File: src/rtl/pe_gen.sv
// Systolic-array processing element: weight x activation multiply folded into a carry-save partial-sum pair.
// Optional build macro PE_GEN_ZERO_SKIP_EN gates multiplier operands on zero and adds a skip_cnt output.
module pe_gen #(
  parameter int DW   = 8,
  parameter int SIZE = 4,
  parameter int PSW  = $clog2(SIZE) + 2*DW
) (
  input  logic            clk,
  input  logic            rst_n,
  // in_valid qualifies in/psum0_i/psum1_i for one cycle; there is no ready, every valid cycle is consumed.
  input  logic            in_valid,
  input  logic [DW-1:0]   in,
  input  logic [PSW-1:0]  psum0_i,
  input  logic [PSW-1:0]  psum1_i,
  input  logic [DW-1:0]   w_in,
  input  logic            w_load,
  input  logic            w_swap,
  input  logic            signed_mode,
  input  logic            acc_mode,
  input  logic            acc_clr,
  output logic            valid_o,
  output logic [DW-1:0]   in_o,
  output logic [PSW-1:0]  psum0_o,
  output logic [PSW-1:0]  psum1_o,
  output logic [DW-1:0]   w_o
`ifdef PE_GEN_ZERO_SKIP_EN
  ,
  output logic [15:0]     skip_cnt
`endif
);

  logic [DW-1:0]  shadow_q, shadow_d;
  logic [DW-1:0]  active_q, active_d;
  logic [DW-1:0]  in_q, in_d;
  logic [PSW-1:0] psum0_q, psum0_d;
  logic [PSW-1:0] psum1_q, psum1_d;
  logic           valid_q, valid_d;

  logic [DW-1:0]         mul_w, mul_x;
  logic [2*DW+1:0]       a_w, b_w;
  logic signed [2*DW+1:0] prod_s;
  logic [PSW-1:0]        p;
  logic [PSW-1:0]        op_a, op_b;
  logic [PSW-1:0]        sum_bits, maj_bits;

`ifdef PE_GEN_ZERO_SKIP_EN
  logic        skip;
  logic [15:0] skip_cnt_q, skip_cnt_d;

  // Zero operands are isolated so the multiplier inputs stay quiet; the product is 0 either way.
  always_comb begin
    skip  = (in == '0) || (active_q == '0);
    mul_w = skip ? '0 : active_q;
    mul_x = skip ? '0 : in;
  end
`else
  always_comb begin
    mul_w = active_q;
    mul_x = in;
  end
`endif

  // One guard bit per operand makes a single modular multiply serve both signed and unsigned modes.
  always_comb begin
    a_w    = {{(DW+2){signed_mode & mul_w[DW-1]}}, mul_w};
    b_w    = {{(DW+2){signed_mode & mul_x[DW-1]}}, mul_x};
    prod_s = a_w * b_w;
    p      = PSW'(prod_s);
  end

  always_comb begin
    op_a     = acc_mode ? psum0_q : psum0_i;
    op_b     = acc_mode ? psum1_q : psum1_i;
    sum_bits = op_a ^ op_b ^ p;
    maj_bits = (op_a & op_b) | (op_a & p) | (op_b & p);
  end

  always_comb begin
    valid_d  = in_valid;
    in_d     = in_q;
    psum0_d  = psum0_q;
    psum1_d  = psum1_q;
    shadow_d = shadow_q;
    active_d = active_q;
    if (in_valid) begin
      in_d    = in;
      psum0_d = sum_bits;
      psum1_d = {maj_bits[PSW-2:0], 1'b0};
    end
    if (acc_clr) begin
      psum0_d = '0;
      psum1_d = '0;
    end
    // Swap reads the pre-edge shadow, so load+swap together moves the old shadow into active.
    if (w_load) shadow_d = w_in;
    if (w_swap) active_d = shadow_q;
  end

`ifdef PE_GEN_ZERO_SKIP_EN
  always_comb begin
    skip_cnt_d = skip_cnt_q;
    if (in_valid && skip) skip_cnt_d = skip_cnt_q + 16'd1;
  end
`endif

  always_ff @(posedge clk or negedge rst_n) begin
    if (!rst_n) begin
      shadow_q <= '0;
      active_q <= '0;
      in_q     <= '0;
      psum0_q  <= '0;
      psum1_q  <= '0;
      valid_q  <= 1'b0;
    end else begin
      shadow_q <= shadow_d;
      active_q <= active_d;
      in_q     <= in_d;
      psum0_q  <= psum0_d;
      psum1_q  <= psum1_d;
      valid_q  <= valid_d;
    end
  end

`ifdef PE_GEN_ZERO_SKIP_EN
  always_ff @(posedge clk or negedge rst_n) begin
    if (!rst_n) skip_cnt_q <= '0;
    else        skip_cnt_q <= skip_cnt_d;
  end
  assign skip_cnt = skip_cnt_q;
`endif

  assign valid_o = valid_q;
  assign in_o    = in_q;
  assign psum0_o = psum0_q;
  assign psum1_o = psum1_q;
  assign w_o     = shadow_q;

endmodule

File: config.mk
export PLATFORM = ihp-sg13g2
export DESIGN_NAME = pe_gen
export DESIGN_NICKNAME = d
export VERILOG_FILES = /design/src/rtl/pe_gen.sv
export SDC_FILE = /design/constraint.sdc
export NUM_CORES = 1
export LEC_CHECK = 0
export ABC_AREA = 0
export BUFFER_PORTS_ARGS = -buffer_cell sg13g2_buf_2
export CAP_MARGIN = 20
export CORE_MARGIN = 20
export CORE_UTILIZATION = 37
export DETAILED_ROUTE_END_ITERATION = 7
export PLACE_DENSITY = 0.57
export SYNTH_ARGS = -nofsm -noshare
export SYNTH_HDL_FRONTEND = slang
export SYNTH_SLANG_ARGS = --single-unit
File: constraint.sdc
create_clock -name clk -period 4.8 [get_ports clk]
set_input_delay 1.44 -clock clk [delete_from_list [all_inputs] [get_ports clk]]
set_output_delay 1.44 -clock clk [all_outputs]
set_load 0.01 [all_outputs]
=== Word-level counts from Yosys, hierarchy flattened ===
Cells that the tools add are included.

* $mul: 1
* Mux-type cells: 6
* Bitwise logic cells: 9
* Reductions and logical operators: 1

{| class="wikitable"
|+ Operator list
! cell !! number
|-
| $mux 18 || 6
|-
| $and 17x17->17 || 3
|-
| $xor 18x18->18 || 2
|-
| $or 17x17->17 || 2
|-
| $mul 9x9->18 || 1
|-
| $and 1x1->1 || 2
|-
| $reduce_bool 2->1 || 1
|}

* Flip-flop bits (word level): 61
* Bits of input ports: 60
* Output and inout bits: 53
* Word-level logic and storage cells: 23

=== Depth between registers and ports, before layout ===
Gate-level depths: netlist (run 1).

* Depth after elaboration: 7
* Gate-level depth with buffers: 21
* Depth with buffers taken out: 16

=== Least setup slack after synthesis (run 1) ===
OpenSTA, ideal clock, no wires.

* Kind: input to register
* Start point: in signed_mode
* End point: reg psum1_q[14], in the netlist psum1_o[14]
* Setup time: 0.126 ns
* Data arrival time: 3.816 ns
* Required time: 4.674 ns
* Setup slack: 0.857 ns
* Stages: 18
* Path buffers: 2
* Path through: buf_4 nor2b_1 xor2_1 nand3_1 a221oi_1 o21ai_1 xnor2_1 xnor2_1 xnor2_1 xor2_1 and4_1 or2_1 buf_1 mux2_1 or4_1 nand4_1 nand3_1 a21oi_1

* Longest elaborated chain between the ends: 7
* Elaborated cells on any way between the ends: 9
* Those cells by class: mul: 1; mux: 2; bitwise: 6

{| class="wikitable"
|+ RTL lines
! item !! line !! RTL
|-
| from (decl) || 18 || <nowiki>input logic signed_mode,</nowiki>
|-
| $and 1x1->1, on equally long branches || 65, 66 ||
|-
| $mul 9x9->18 * || 67 || <nowiki>prod_s = a_w * b_w;</nowiki>
|-
| $and 17x17->17 || 75 || <nowiki>maj_bits = (op_a & op_b) | (op_a & p) | (op_b & p);</nowiki>
|-
| $or 17x17->17 || 75 ||
|-
| $or 17x17->17 * || 75 ||
|-
| $mux 18 * || 85 || <nowiki>if (in_valid) begin</nowiki>
|-
| $mux 18 * || 90 || <nowiki>if (acc_clr) begin</nowiki>
|-
| to (signal assigned) || 119 || <nowiki>psum1_q <= psum1_d;</nowiki>
|-
| to (decl) || 36 || <nowiki>logic [PSW-1:0] psum1_q, psum1_d;</nowiki>
|}

Every way passes the cells marked *; elsewhere a longest branch is shown, timed or not. The select of a mux whose other input is x is not followed.
A chain may end at the register's enable or synchronous reset.

=== Worst setup path after layout (run 1) ===
* Start point: in in[4]
* End point: reg psum0_q[17], in the netlist psum0_o[17]

* Longest elaborated chain between the ends: 4

{| class="wikitable"
|+ RTL lines
! item !! line !! RTL
|-
| from (decl) || 12 || <nowiki>input logic [DW-1:0] in,</nowiki>
|-
| $mul 9x9->18 || 67 ||
|-
| $xor 18x18->18 || 74 || <nowiki>sum_bits = op_a ^ op_b ^ p;</nowiki>
|-
| $mux 18 || 85 ||
|-
| $mux 18 || 90 ||
|-
| to (signal assigned) || 118 || <nowiki>psum0_q <= psum0_d;</nowiki>
|-
| to (decl) || 35 || <nowiki>logic [PSW-1:0] psum0_q, psum0_d;</nowiki>
|}

No other way between the ends. The select of a mux whose other input is x is not followed.

==> flow_summary_export.csv, run 1 <==
group,metric,value,unit
run_status,status,"complete, but fails checks",
run_status,failed_checks,"fanout limit",
timing,tns,0,ps
grt,grt_max_degree,17,
finish,final_cell_mix,"nand2_1, xnor2_1, o21ai_1",
finish,antennaDiodeCount,0,
setup_path,path_buf_inv,1,
finish,area_growth,11.31,%
setup_path,crit_arrival,4380,ps
timing,setup_viol_count_final,0,
timing,fin_ws,594.8,ps
drt,final_antenna_net_count,0,
setup_path,rrSetupSlack,1280,ps
timing,fin_skew,8.242,ps
setup_path,required,4970,ps
yosys,ys_seq_area_share,21.25,%
die,rows,50,
yosys,synth_area_per_cell,12.62,um^2
cts,cts.clk_slew.worst_paths,30,ps
cts,ctsRootBufferMaster,"buf_8",
drt,drt_iter0_markers,381,
cts,cts_sinks,60,
yosys,netlist_instances,1096,
timing,drv_fanout,1,
worst_hold_path,hold_path_end,"active_q[5]",
die,tap_cells,0,
cts,cts-buffers-inserted,17,
drt,drtPass1Iterations,5,
power,max-vdd-ir-drop,9.044,mV
grt,grt_overflow,0,
setup_path,crit_top_cell,"xnor2_1",
drt,wl_per_cell,25.09,um
die,chipHeight,233.3,um
grt,grtUsageTotal,7.502,%
job,maxCapViolCount,0,
yosys,ys_types,36,
place,hpwl,25.14,mm
grt,first_global_vias,7404,
setup_path,regToRegStartpoint,"active_q[3]",
cts,post-cts-setup-buffer-count,0,
setup_path,cpPeakStageDelay,310,ps
cts,holdBufCountCts,0,
worst_hold_path,hp-start,"w_o[5]",
cts,cts_tree,"built",
yosys,syn-num-nets,1156,
setup_path,path_max_fanout,8,
place,dp_slack,290.2,ps
worst_hold_path,hp-class,"register to register",
yosys,synth_area,0.01383,mm^2
timing,fmax,0.2378,GHz
power,p_leak,1378,nW
finish,layout_commonest_cell,"nand2_1",
die,die_x,233.3,um
die,boundaryPins,113,
setup_path,startpoint_type,"primary input",
setup_path,crit_chain,"buf_2 > nand2_1 > o21ai_1 > xnor2_1 > xor2_1 > a21oi_1 > a221oi_1 > nand4_1 > xnor2_1 > xnor2_1 > a21oi_1 > a22oi_1 > a21oi_2 > or4_1 > a221oi_1 > nor3_1 > nor3_2",
drt,drc,0,
cts,cts_resized,0,
yosys,ys_warn_count,1,
power,power_density,223.3,mW/mm^2
setup_path,critical-path-slowest-cell,"o21ai_1",
die,core-area,0.03647,mm^2
setup_path,cp_top_family,"compound AO/OA/AOI/OAI gates",
setup_path,worst_r2r_path_depth,18,
grt,grt_pass1_wl,48.35,mm
setup_path,end_kind,"register",
die,die-area,0.05445,mm^2
grt,grt_antenna_before_repair,0,
timing,period_needed,4205,ps
timing,slew_headroom,85.71,%
finish,drive_above_1_share,11.50,%
yosys,ys.flop_type,"dfrbpq_1",
drt,route.vias.total,7740,
die,initial_core_util,37.93,%
yosys,ys_ff_latch,60,
drt,totalWireLength,30.99,mm
cts,clock_path_buffers,2,
finish,nNetsFinal,1293,
place,gp_congestion,0.5445,
setup_path,crit_type,"primary input to register",
worst_hold_path,hold_depth,2,
timing,min_period_over_period,87.61,%
timing,hold_viol_final,0,
cts,insertion_delay,300,ps
timing,worst_pin_slew,358.3,ps
cts,htreeDepth,4,
setup_path,r2r-end,"psum0_o[17]",
drt,viasPerCell,6.267,
timing,rsz0062_at_grt,"no",
timing,slew_viol_final,0,
place,numPortBuffers,111,
## flip-flops by register name, indices dropped and copies added (netlist names)
signal    cells
active_q      8
in_o          8
psum0_o      18
psum1_o      17
valid_o       1
w_o           8
## where the power goes
group / internal (mW) / switching [mW] / total (mW)
clock network: 0.501 / 0.216 / 0.718
logic: 0.804 / 1.06 / 1.86
registers: 0.800 / 0.0594 / 0.859
total: 2.10 / 1.33 / 3.44
## metrics by stage
step | power (mW) | util, % | hold slack, ps | cell area, um^2 | instances
finish | 3.437 | 42.21 | 293.4 | 15400 | 1235
global route | 3.695 | 42.21 | 312.8 | 15400 | 1235
CTS | 3.452 | 42.21 | 296.6 | 15400 | 1235
detailed placement | 2.718 | 40.10 | 290.4 | 14620 | 1214
global placement | 2.695 | 40.10 | 287.3 | 14620 | 1214
floorplan | 2.342 | - | 297.3 | 13830 | 1096
## metal layers
layer   GRT usage [%]  share of wire [%]  wire [um]  vias up
Metal5              0                  0          0        -
Metal4              0                2.6        808        0
Metal3          11.47                 43      13230      153
Metal2          19.42                 55      16940     3516
Metal1              -                  -          -     4071
## synthesized netlist by cell type (all sizes together), types with 5 or more instances
master / n / area share (%)
nand2: 125 / 6.6
xnor2: 119 / 12
o21ai: 115 / 7.5
a21oi: 100 / 6.6
buf: 84 / 6.4
nor2: 83 / 4.4
dfrbpq: 60 / 21
mux2: 60 / 7.9
xor2: 42 / 4.4
nor3: 33 / 2.4
inv: 30 / 1.2
nand3: 29 / 1.9
and2: 28 / 1.8
nand2b: 27 / 1.8
a21o: 25 / 2.3
nor2b: 24 / 1.6
nand4: 23 / 1.8
a22oi: 22 / 1.7
a221oi: 16 / 1.7
or2: 16 / 1.0
and3: 12 / 1.1
or3: 7 / 0.64
nor4: 5 / 0.39
## worst reg2reg max path, delay by kind of cell, from the launching register on
| kind | cells | stage delay (ps) |
|---|---|---|
| DFF | 1 | 230 |
| buffers and inverters | 2 | 430 |
| xor gates and xnor gates | 4 | 760 |
| and+or+nand+nor | 4 | 670 |
| AOI/OAI and AO/OA | 8 | 1300 |
## cell type report
cell class              count  area, um^2
multi-input cells         921        9839
clock inverters             4       21.77
clock buffers              17       749.3
flip-flops and latches     60        2939
tie cells                   1       7.258
inverters                  30       165.1
fillers                  2383       21070
repair buffers            202        1673
## how the worst max path moves through the flow
stage                 from     endpoint  slack [ps]  cells after the start
4_1_cts              in[3]  psum0_o[12]         610                     18
5_1_grt              in[3]  psum0_o[17]         260                     18
3_3_place_gp   signed_mode  psum0_o[17]         350                     18
3_5_place_dp         in[3]  psum0_o[17]         290                     18
2_1_floorplan  signed_mode  psum1_o[14]         860                     18
6_report             in[4]  psum0_o[17]         590                     17
## kinds of logic (layout without fill, tap and decap cells)
logic type,Yosys count,after routing,share of synthesized area (%)
multiplexers,60,60,7.871
AO/OA/AOI/OAI,278,278,19.88
buffers and inverters,114,253,7.557
other,1,1,0.05248
AND/OR/NAND/NOR,422,422,26.49
XOR/XNOR,161,161,16.90
flip-flops,60,60,21.25
No activity file was read; power rests on OpenSTA's default activity.
==> run 2: changes to the inputs <==
==> config.mk (replaced) <==
export PLATFORM = ihp-sg13g2
export DESIGN_NAME = pe_gen
export DESIGN_NICKNAME = d
export VERILOG_FILES = /design/src/rtl/pe_gen.sv
export SDC_FILE = /design/constraint.sdc
export NUM_CORES = 1
export LEC_CHECK = 0
export ABC_AREA = 0
export CAP_MARGIN = 20
export CORE_MARGIN = 20
export CORE_UTILIZATION = 35
export DETAILED_ROUTE_END_ITERATION = 7
export DONT_BUFFER_PORTS = 1
export PLACE_DENSITY = 0.52
export SYNTH_ARGS = -nofsm -noshare
export SYNTH_HDL_FRONTEND = slang
export SYNTH_SLANG_ARGS = --single-unit
==> run 2 against run 1 <==
Against the previous run:
- the flow still finishes with violations (fanout limit)
- sequential cell count is the same
- register-to-register slack gained 40 ps
- utilization fell by 5.7 points
- via count fell by 8.3%
- sequential share of layout area is 2.0 points higher
- cell count decreased by 14%
- final area shrank 9.5%
- sequential power rose by 4.0%
- non-clock buffer count shrank 172
- power fell by 3.8%
==> flow_summary_export.csv, run 2 (synthesis gave the netlist of run 1 again) <==
group,metric,value,unit
drt,drt_iter0_markers,338,
finish,layout_commonest_cell,"nand2_1",
place,gp_congestion,0.5420,
setup_path,cp-startpoint,"in[3]",
setup_path,required,4970,ps
die,chipHeight,238.8,um
finish,area_growth,0.7868,%
setup_path,regToRegStartpoint,"active_q[6]",
cts,insertion_delay,300,ps
finish,nNetsFinal,1121,
drt,wl_per_cell,28.60,um
finish,largest_register_ffs,18,
grt,grt_overflow,0,
timing,fin_skew,7.276,ps
cts,post-cts-setup-buffer-count,0,
setup_path,cp_top_family,"XOR/XNOR gates",
finish,final_cell_mix,"nand2_1, xnor2_1, o21ai_1",
run_status,status,"complete, but fails checks",
setup_path,cpPeakStageDelay,310,ps
die,boundaryPins,113,
setup_path,end_kind,"register",
die,rows,51,
power,power_density,237.2,mW/mm^2
place,dpl_cell_area,0.01317,mm^2
worst_hold_path,hp-class,"register to register",
setup_path,crit_arrival,4250,ps
timing,finalHoldWorstSlack,329.8,ps
drt,wl_metal3,13.05,mm
place,hpwl,23.57,mm
setup_path,crit_top_cell,"xnor2_1",
die,initial_core_util,36.19,%
drt,wl_metal2,16.66,mm
timing,period_needed,4081,ps
timing,slew_headroom,83.02,%
timing,min_period_over_period,85.02,%
power,max-vdd-ir-drop,7.024,mV
finish,final_area,0.01394,mm^2
finish,fin_util,36.48,%
die,tap_cells,0,
timing,rsz0062_at_grt,"no",
timing,hold_viol_final,0,
drt,viasPerCell,6.675,
setup_path,crit_type,"primary input to register",
setup_path,path_buf_inv,1,
timing,tns,0,ps
cts,cts_sinks,60,
place,numPlacedInstances,1042,
cts,clock_path_buffers,2,
timing,worst_pin_slew,425.7,ps
setup_path,crit_chain,"nand2_1 > xnor2_1 > xnor2_1 > xnor2_1 > xor2_1 > mux2_1 > nand4_1 > xnor2_1 > xnor2_1 > a21oi_1 > a22oi_1 > buf_1 > a21oi_2 > or4_1 > a221oi_1 > nor3_1 > nor3_2",
setup_path,startpoint_type,"primary input",
cts,cts-buffers-inserted,17,
drt,final_antenna_net_count,0,
power,p_leak,1570,nW
place,numPortBuffers,0,
grt,grt_max_degree,61,
job,maxCapViolCount,0,
setup_path,path_max_fanout,18,
grt,grt_antenna_before_repair,0,
timing,drv_fanout,1,
cts,cts_resized,0,
timing,fmax,0.2450,GHz
die,die-area,0.05702,mm^2
drt,drc,0,
drt,totalWireLength,30.40,mm
cts,holdBufCountCts,0,
cts,cts.clk_slew.worst_paths,30,ps
grt,grt_pass1_wl,46.99,mm
grt,grtUsageTotal,7.014,%
cts,ctsRootBufferMaster,"buf_8",
cts,cts_tree,"built",
worst_hold_path,hp-start,"w_o[6]",
timing,setup_viol_count_final,0,
drt,drtPass1Iterations,4,
die,die_x,238.8,um
grt,first_global_vias,6886,
finish,drive_above_1_share,2.634,%
setup_path,critical-path-slowest-cell,"a22oi_1",
cts,htreeDepth,4,
finish,antennaDiodeCount,0,
drt,dr_wl_metal4,696,um
run_status,failed_checks,"fanout limit",
die,core-area,0.03822,mm^2
drt,route.vias.total,7095,
timing,slew_viol_final,0,
finish,final_cells,1063,
-- run 2: cell count changes in the layout (fill, tap and decap cells not counted) --
cell,before,now
buf_2,114,0
buf_1,88,30
-- run 2: through the flow --
step	total power, mW	worst slack (ps)
CTS	3.330	732.7
finish	3.306	719.2
global route	3.561	431.9
floorplan	2.342	857.2
detailed placement	2.600	409.0
global placement	2.589	470.3
-- run 2: worst register-to-register path, stage delays in order, from the launching register on --
cell and delay, ps:
dfrbpq_1 190, buf_1 170, buf_1 220, nand2_2 100
xnor2_1 110, xnor2_1 200, xnor2_1 150, xnor2_1 220
xnor2_1 170, xnor2_1 130, xor2_1 310, nand3b_1 160
nand4_1 120, a22oi_1 310, buf_1 180, a21oi_2 90
or4_1 230, a221oi_1 140, nor3_1 70, nor3_2 70
-- run 2: area by class of cell --
type                            count  area [um^2]
Clock buffer                       17        749.3
Clock inverter                      4        21.77
Fill cell                        2551        24280
Inverter                           30        165.1
Multi-Input combinational cell    921         9839
Sequential cell                    60         2939
Tie cell                            1        7.258
Timing Repair Buffer               30        217.7
-- run 2: worst paths after layout --
path	end	slack [ps]	depth (start not counted)
hold / removal	active_q[6]	330	2
max in group asynchronous	psum1_o[12]	3480	0
setup reg to reg	psum0_o[17]	1320	19
min in group asynchronous	w_o[3]	1250	0
setup / recovery	psum0_o[17]	720	17
hold reg to reg	active_q[6]	330	2
-- run 2: report_power, final --
group          switching [mW]  internal, mW  total, mW
Combinational           0.960         0.740       1.70
Clock                   0.211         0.500      0.713
Sequential             0.0921         0.801      0.893
Total                    1.26          2.04       3.31
-- run 2: layer usage --
metal | vias to the layer above | global-route usage, % | part of all wire (%)
Metal1 | 3722 | - | -
Metal5 | - | 0 | 0
Metal3 | 89 | 10.94 | 43
Metal4 | 0 | 0 | 2.3
Metal2 | 3284 | 17.85 | 55
==> run 3: changes to the inputs <==
--- a/config.mk
+++ b/config.mk
@@ -9,6 +9,7 @@
 export CAP_MARGIN = 20
 export CORE_MARGIN = 20
 export CORE_UTILIZATION = 35
+export CTS_BUF_LIST = sg13g2_buf_8
 export DETAILED_ROUTE_END_ITERATION = 7
 export DONT_BUFFER_PORTS = 1
 export PLACE_DENSITY = 0.52
==> run 3 against run 2 <==
Against the previous run:
- the flow still finishes with violations (fanout limit)
- clock skew shrank 2.3 ps
- worst hold slack improved by 0.54 ps
- non-clock buffer count unchanged
- critical path depth unchanged
- fmax fell by 2.1%
- combinational power about the same
- die area stayed put
- setup slack lost 89 ps
- critical path type unchanged
- largest cell class unchanged
- highest routed layer unchanged
==> flow_summary_export.csv, run 3 (synthesis gave the netlist of run 1 again) <==
group,metric,value,unit
run_status,status,"complete, but fails checks",
run_status,failed_checks,"fanout limit",
finish,antennaDiodeCount,0,
timing,slew_viol_final,0,
worst_hold_path,hp-class,"register to register",
power,power_density,222.5,mW/mm^2
die,chipHeight,238.8,um
finish,fin_util,35.56,%
timing,hold_viol_final,0,
power,p_int,1.800,mW
place,hpwl,23.57,mm
die,die_x,238.8,um
drt,drtPass1Iterations,4,
setup_path,end_kind,"register",
finish,fill_cells,2586,
die,tap_cells,0,
timing,rsz0062_at_grt,"no",
timing,worst_pin_slew,419.4,ps
finish,multi_input_area,0.009839,mm^2
finish,final_cells,1063,
grt,grt_max_degree,61,
cts,post-cts-setup-buffer-count,0,
drt,wl_per_cell,28.61,um
cts,clock_path_buffers,2,
finish,regArea,0.002939,mm^2
die,core-area,0.03822,mm^2
setup_path,critical-path-slowest-cell,"a22oi_1",
setup_path,required,4900,ps
cts,cts_sinks,60,
power,clockPowerShare,14.3,%
finish,nNetsFinal,1121,
power,p_comb_share,56.2,%
setup_path,path_max_fanout,18,
setup_path,crit_top_cell,"xnor2_1",
cts,cts_tree,"built",
drt,drc,0,
timing,fin_ws,630.7,ps
drt,totalWireLength,30.41,mm
drt,viasPerCell,6.652,
setup_path,crit_type,"primary input to register",
finish,final_cell_mix,"nand2_1, xnor2_1, o21ai_1",
grt,first_global_vias,6878,
place,gp_congestion,0.5420,
cts,holdBufCountCts,0,
timing,fmax,0.2398,GHz
cts,cts.clk_slew.worst_paths,30,ps
die,die-area,0.05702,mm^2
timing,fin_skew,4.982,ps
finish,final_area,0.01359,mm^2
timing,tns,0,ps
place,dpl_cell_area,0.01317,mm^2
timing,drv_fanout,1,
setup_path,crit_chain,"nand2_1 > xnor2_1 > xnor2_1 > xnor2_1 > xor2_1 > mux2_1 > nand4_1 > xnor2_1 > xnor2_1 > a21oi_1 > a22oi_1 > buf_1 > a21oi_2 > or4_1 > a221oi_1 > nor3_1 > nor3_2",
finish,layout_commonest_cell,"nand2_1",
finish,drive_above_1_share,2.634,%
power,max-vdd-ir-drop,2.855,mV
timing,slew_headroom,83.27,%
die,initial_core_util,36.19,%
setup_path,cp_top_family,"XOR/XNOR gates",
finish,largest_register_ffs,18,
drt,route.vias.total,7071,
timing,setup_viol_count_final,0,
finish,area_growth,-1.731,%
timing,period_needed,4169,ps
place,dp_slack,409.0,ps
job,maxCapViolCount,0,
setup_path,rrSetupSlack,1300,ps
cts,cts-buffers-inserted,17,
power,p_switching,1.222,mW
drt,final_antenna_net_count,0,
cts,insertion_delay,230,ps
grt,grt_antenna_before_repair,0,
setup_path,cpPeakStageDelay,310,ps
cts,ctsRootBufferMaster,"buf_8",
grt,grt_overflow,0,
setup_path,path_buf_inv,1,
place,numPlacedInstances,1042,
power,pwr-share-seq,29.5,%
setup_path,startpoint_type,"primary input",
cts,htreeDepth,4,
cts,cts_resized,0,
grt,grt_pass1_wl,46.93,mm
grt,grtUsageTotal,7.009,%
timing,min_period_over_period,86.86,%
die,boundaryPins,113,
die,rows,51,
power,swShare,40.41,%
power,p_leak,1579,nW
place,numPortBuffers,0,
drt,drt_iter0_markers,318,
setup_path,crit_arrival,4270,ps
==> run 3: cell types whose count changed in the layout (fill, tap and decap cells not counted) <==
cell and delta:
buf_16 -16, buf_8 +16
==> run 3: metal layers <==
layer | vias to the layer above | wire [um] | global-route usage (%) | part of all wire [%]
Metal3 | 95 | 13000 | 10.90 | 43
Metal1 | 3724 | - | - | -
Metal2 | 3252 | 16980 | 17.87 | 56
Metal5 | - | 0 | 0 | 0
Metal4 | 0 | 430 | 0 | 1.4
==> run 3: worst min-delay path, stage by stage, from the launching register on <==
cell and delay [ps]:
dfrbpq_1 210, nand2_1 50, o21ai_1 40
==> run 3: layout make-up <==
cell class | instances | share of cell area, %
tie | 1 | 0.05340
timing repair buffer | 30 | 1.602
multi-input combinational | 921 | 72.39
inverter | 30 | 1.215
sequential | 60 | 21.63
clock buffer | 17 | 2.950
clock inverter | 4 | 0.1602
==> run 3: worst paths after layout <==
kind	cells after the start	endpoint	from
max in group asynchronous	0	psum0_o[6]	rst_n
min reg2reg	2	active_q[6]	w_o[6]
max reg2reg	19	psum0_o[17]	active_q[6]
min	2	active_q[6]	w_o[6]
min in group asynchronous	0	w_o[3]	rst_n
max	17	psum0_o[17]	in[3]
==> run 3: metrics by stage <==
step	power [mW]	hold slack (ps)
floorplan	2.342	297.3
global placement	2.589	323.4
detailed placement	2.600	325.6
CTS	3.047	333.7
global route	3.276	347.4
finish	3.024	330.4
==> run 3: power groups by stage <==
stage                     clock (mW)  combinational [mW]  sequential (mW)
after global placement             0                1.68            0.906
after floorplan                    0                1.48            0.861
after CTS                      0.445                1.70            0.900
after global routing           0.465                1.90            0.910
final                          0.432                1.70            0.893
after detailed placement           0                1.69            0.905
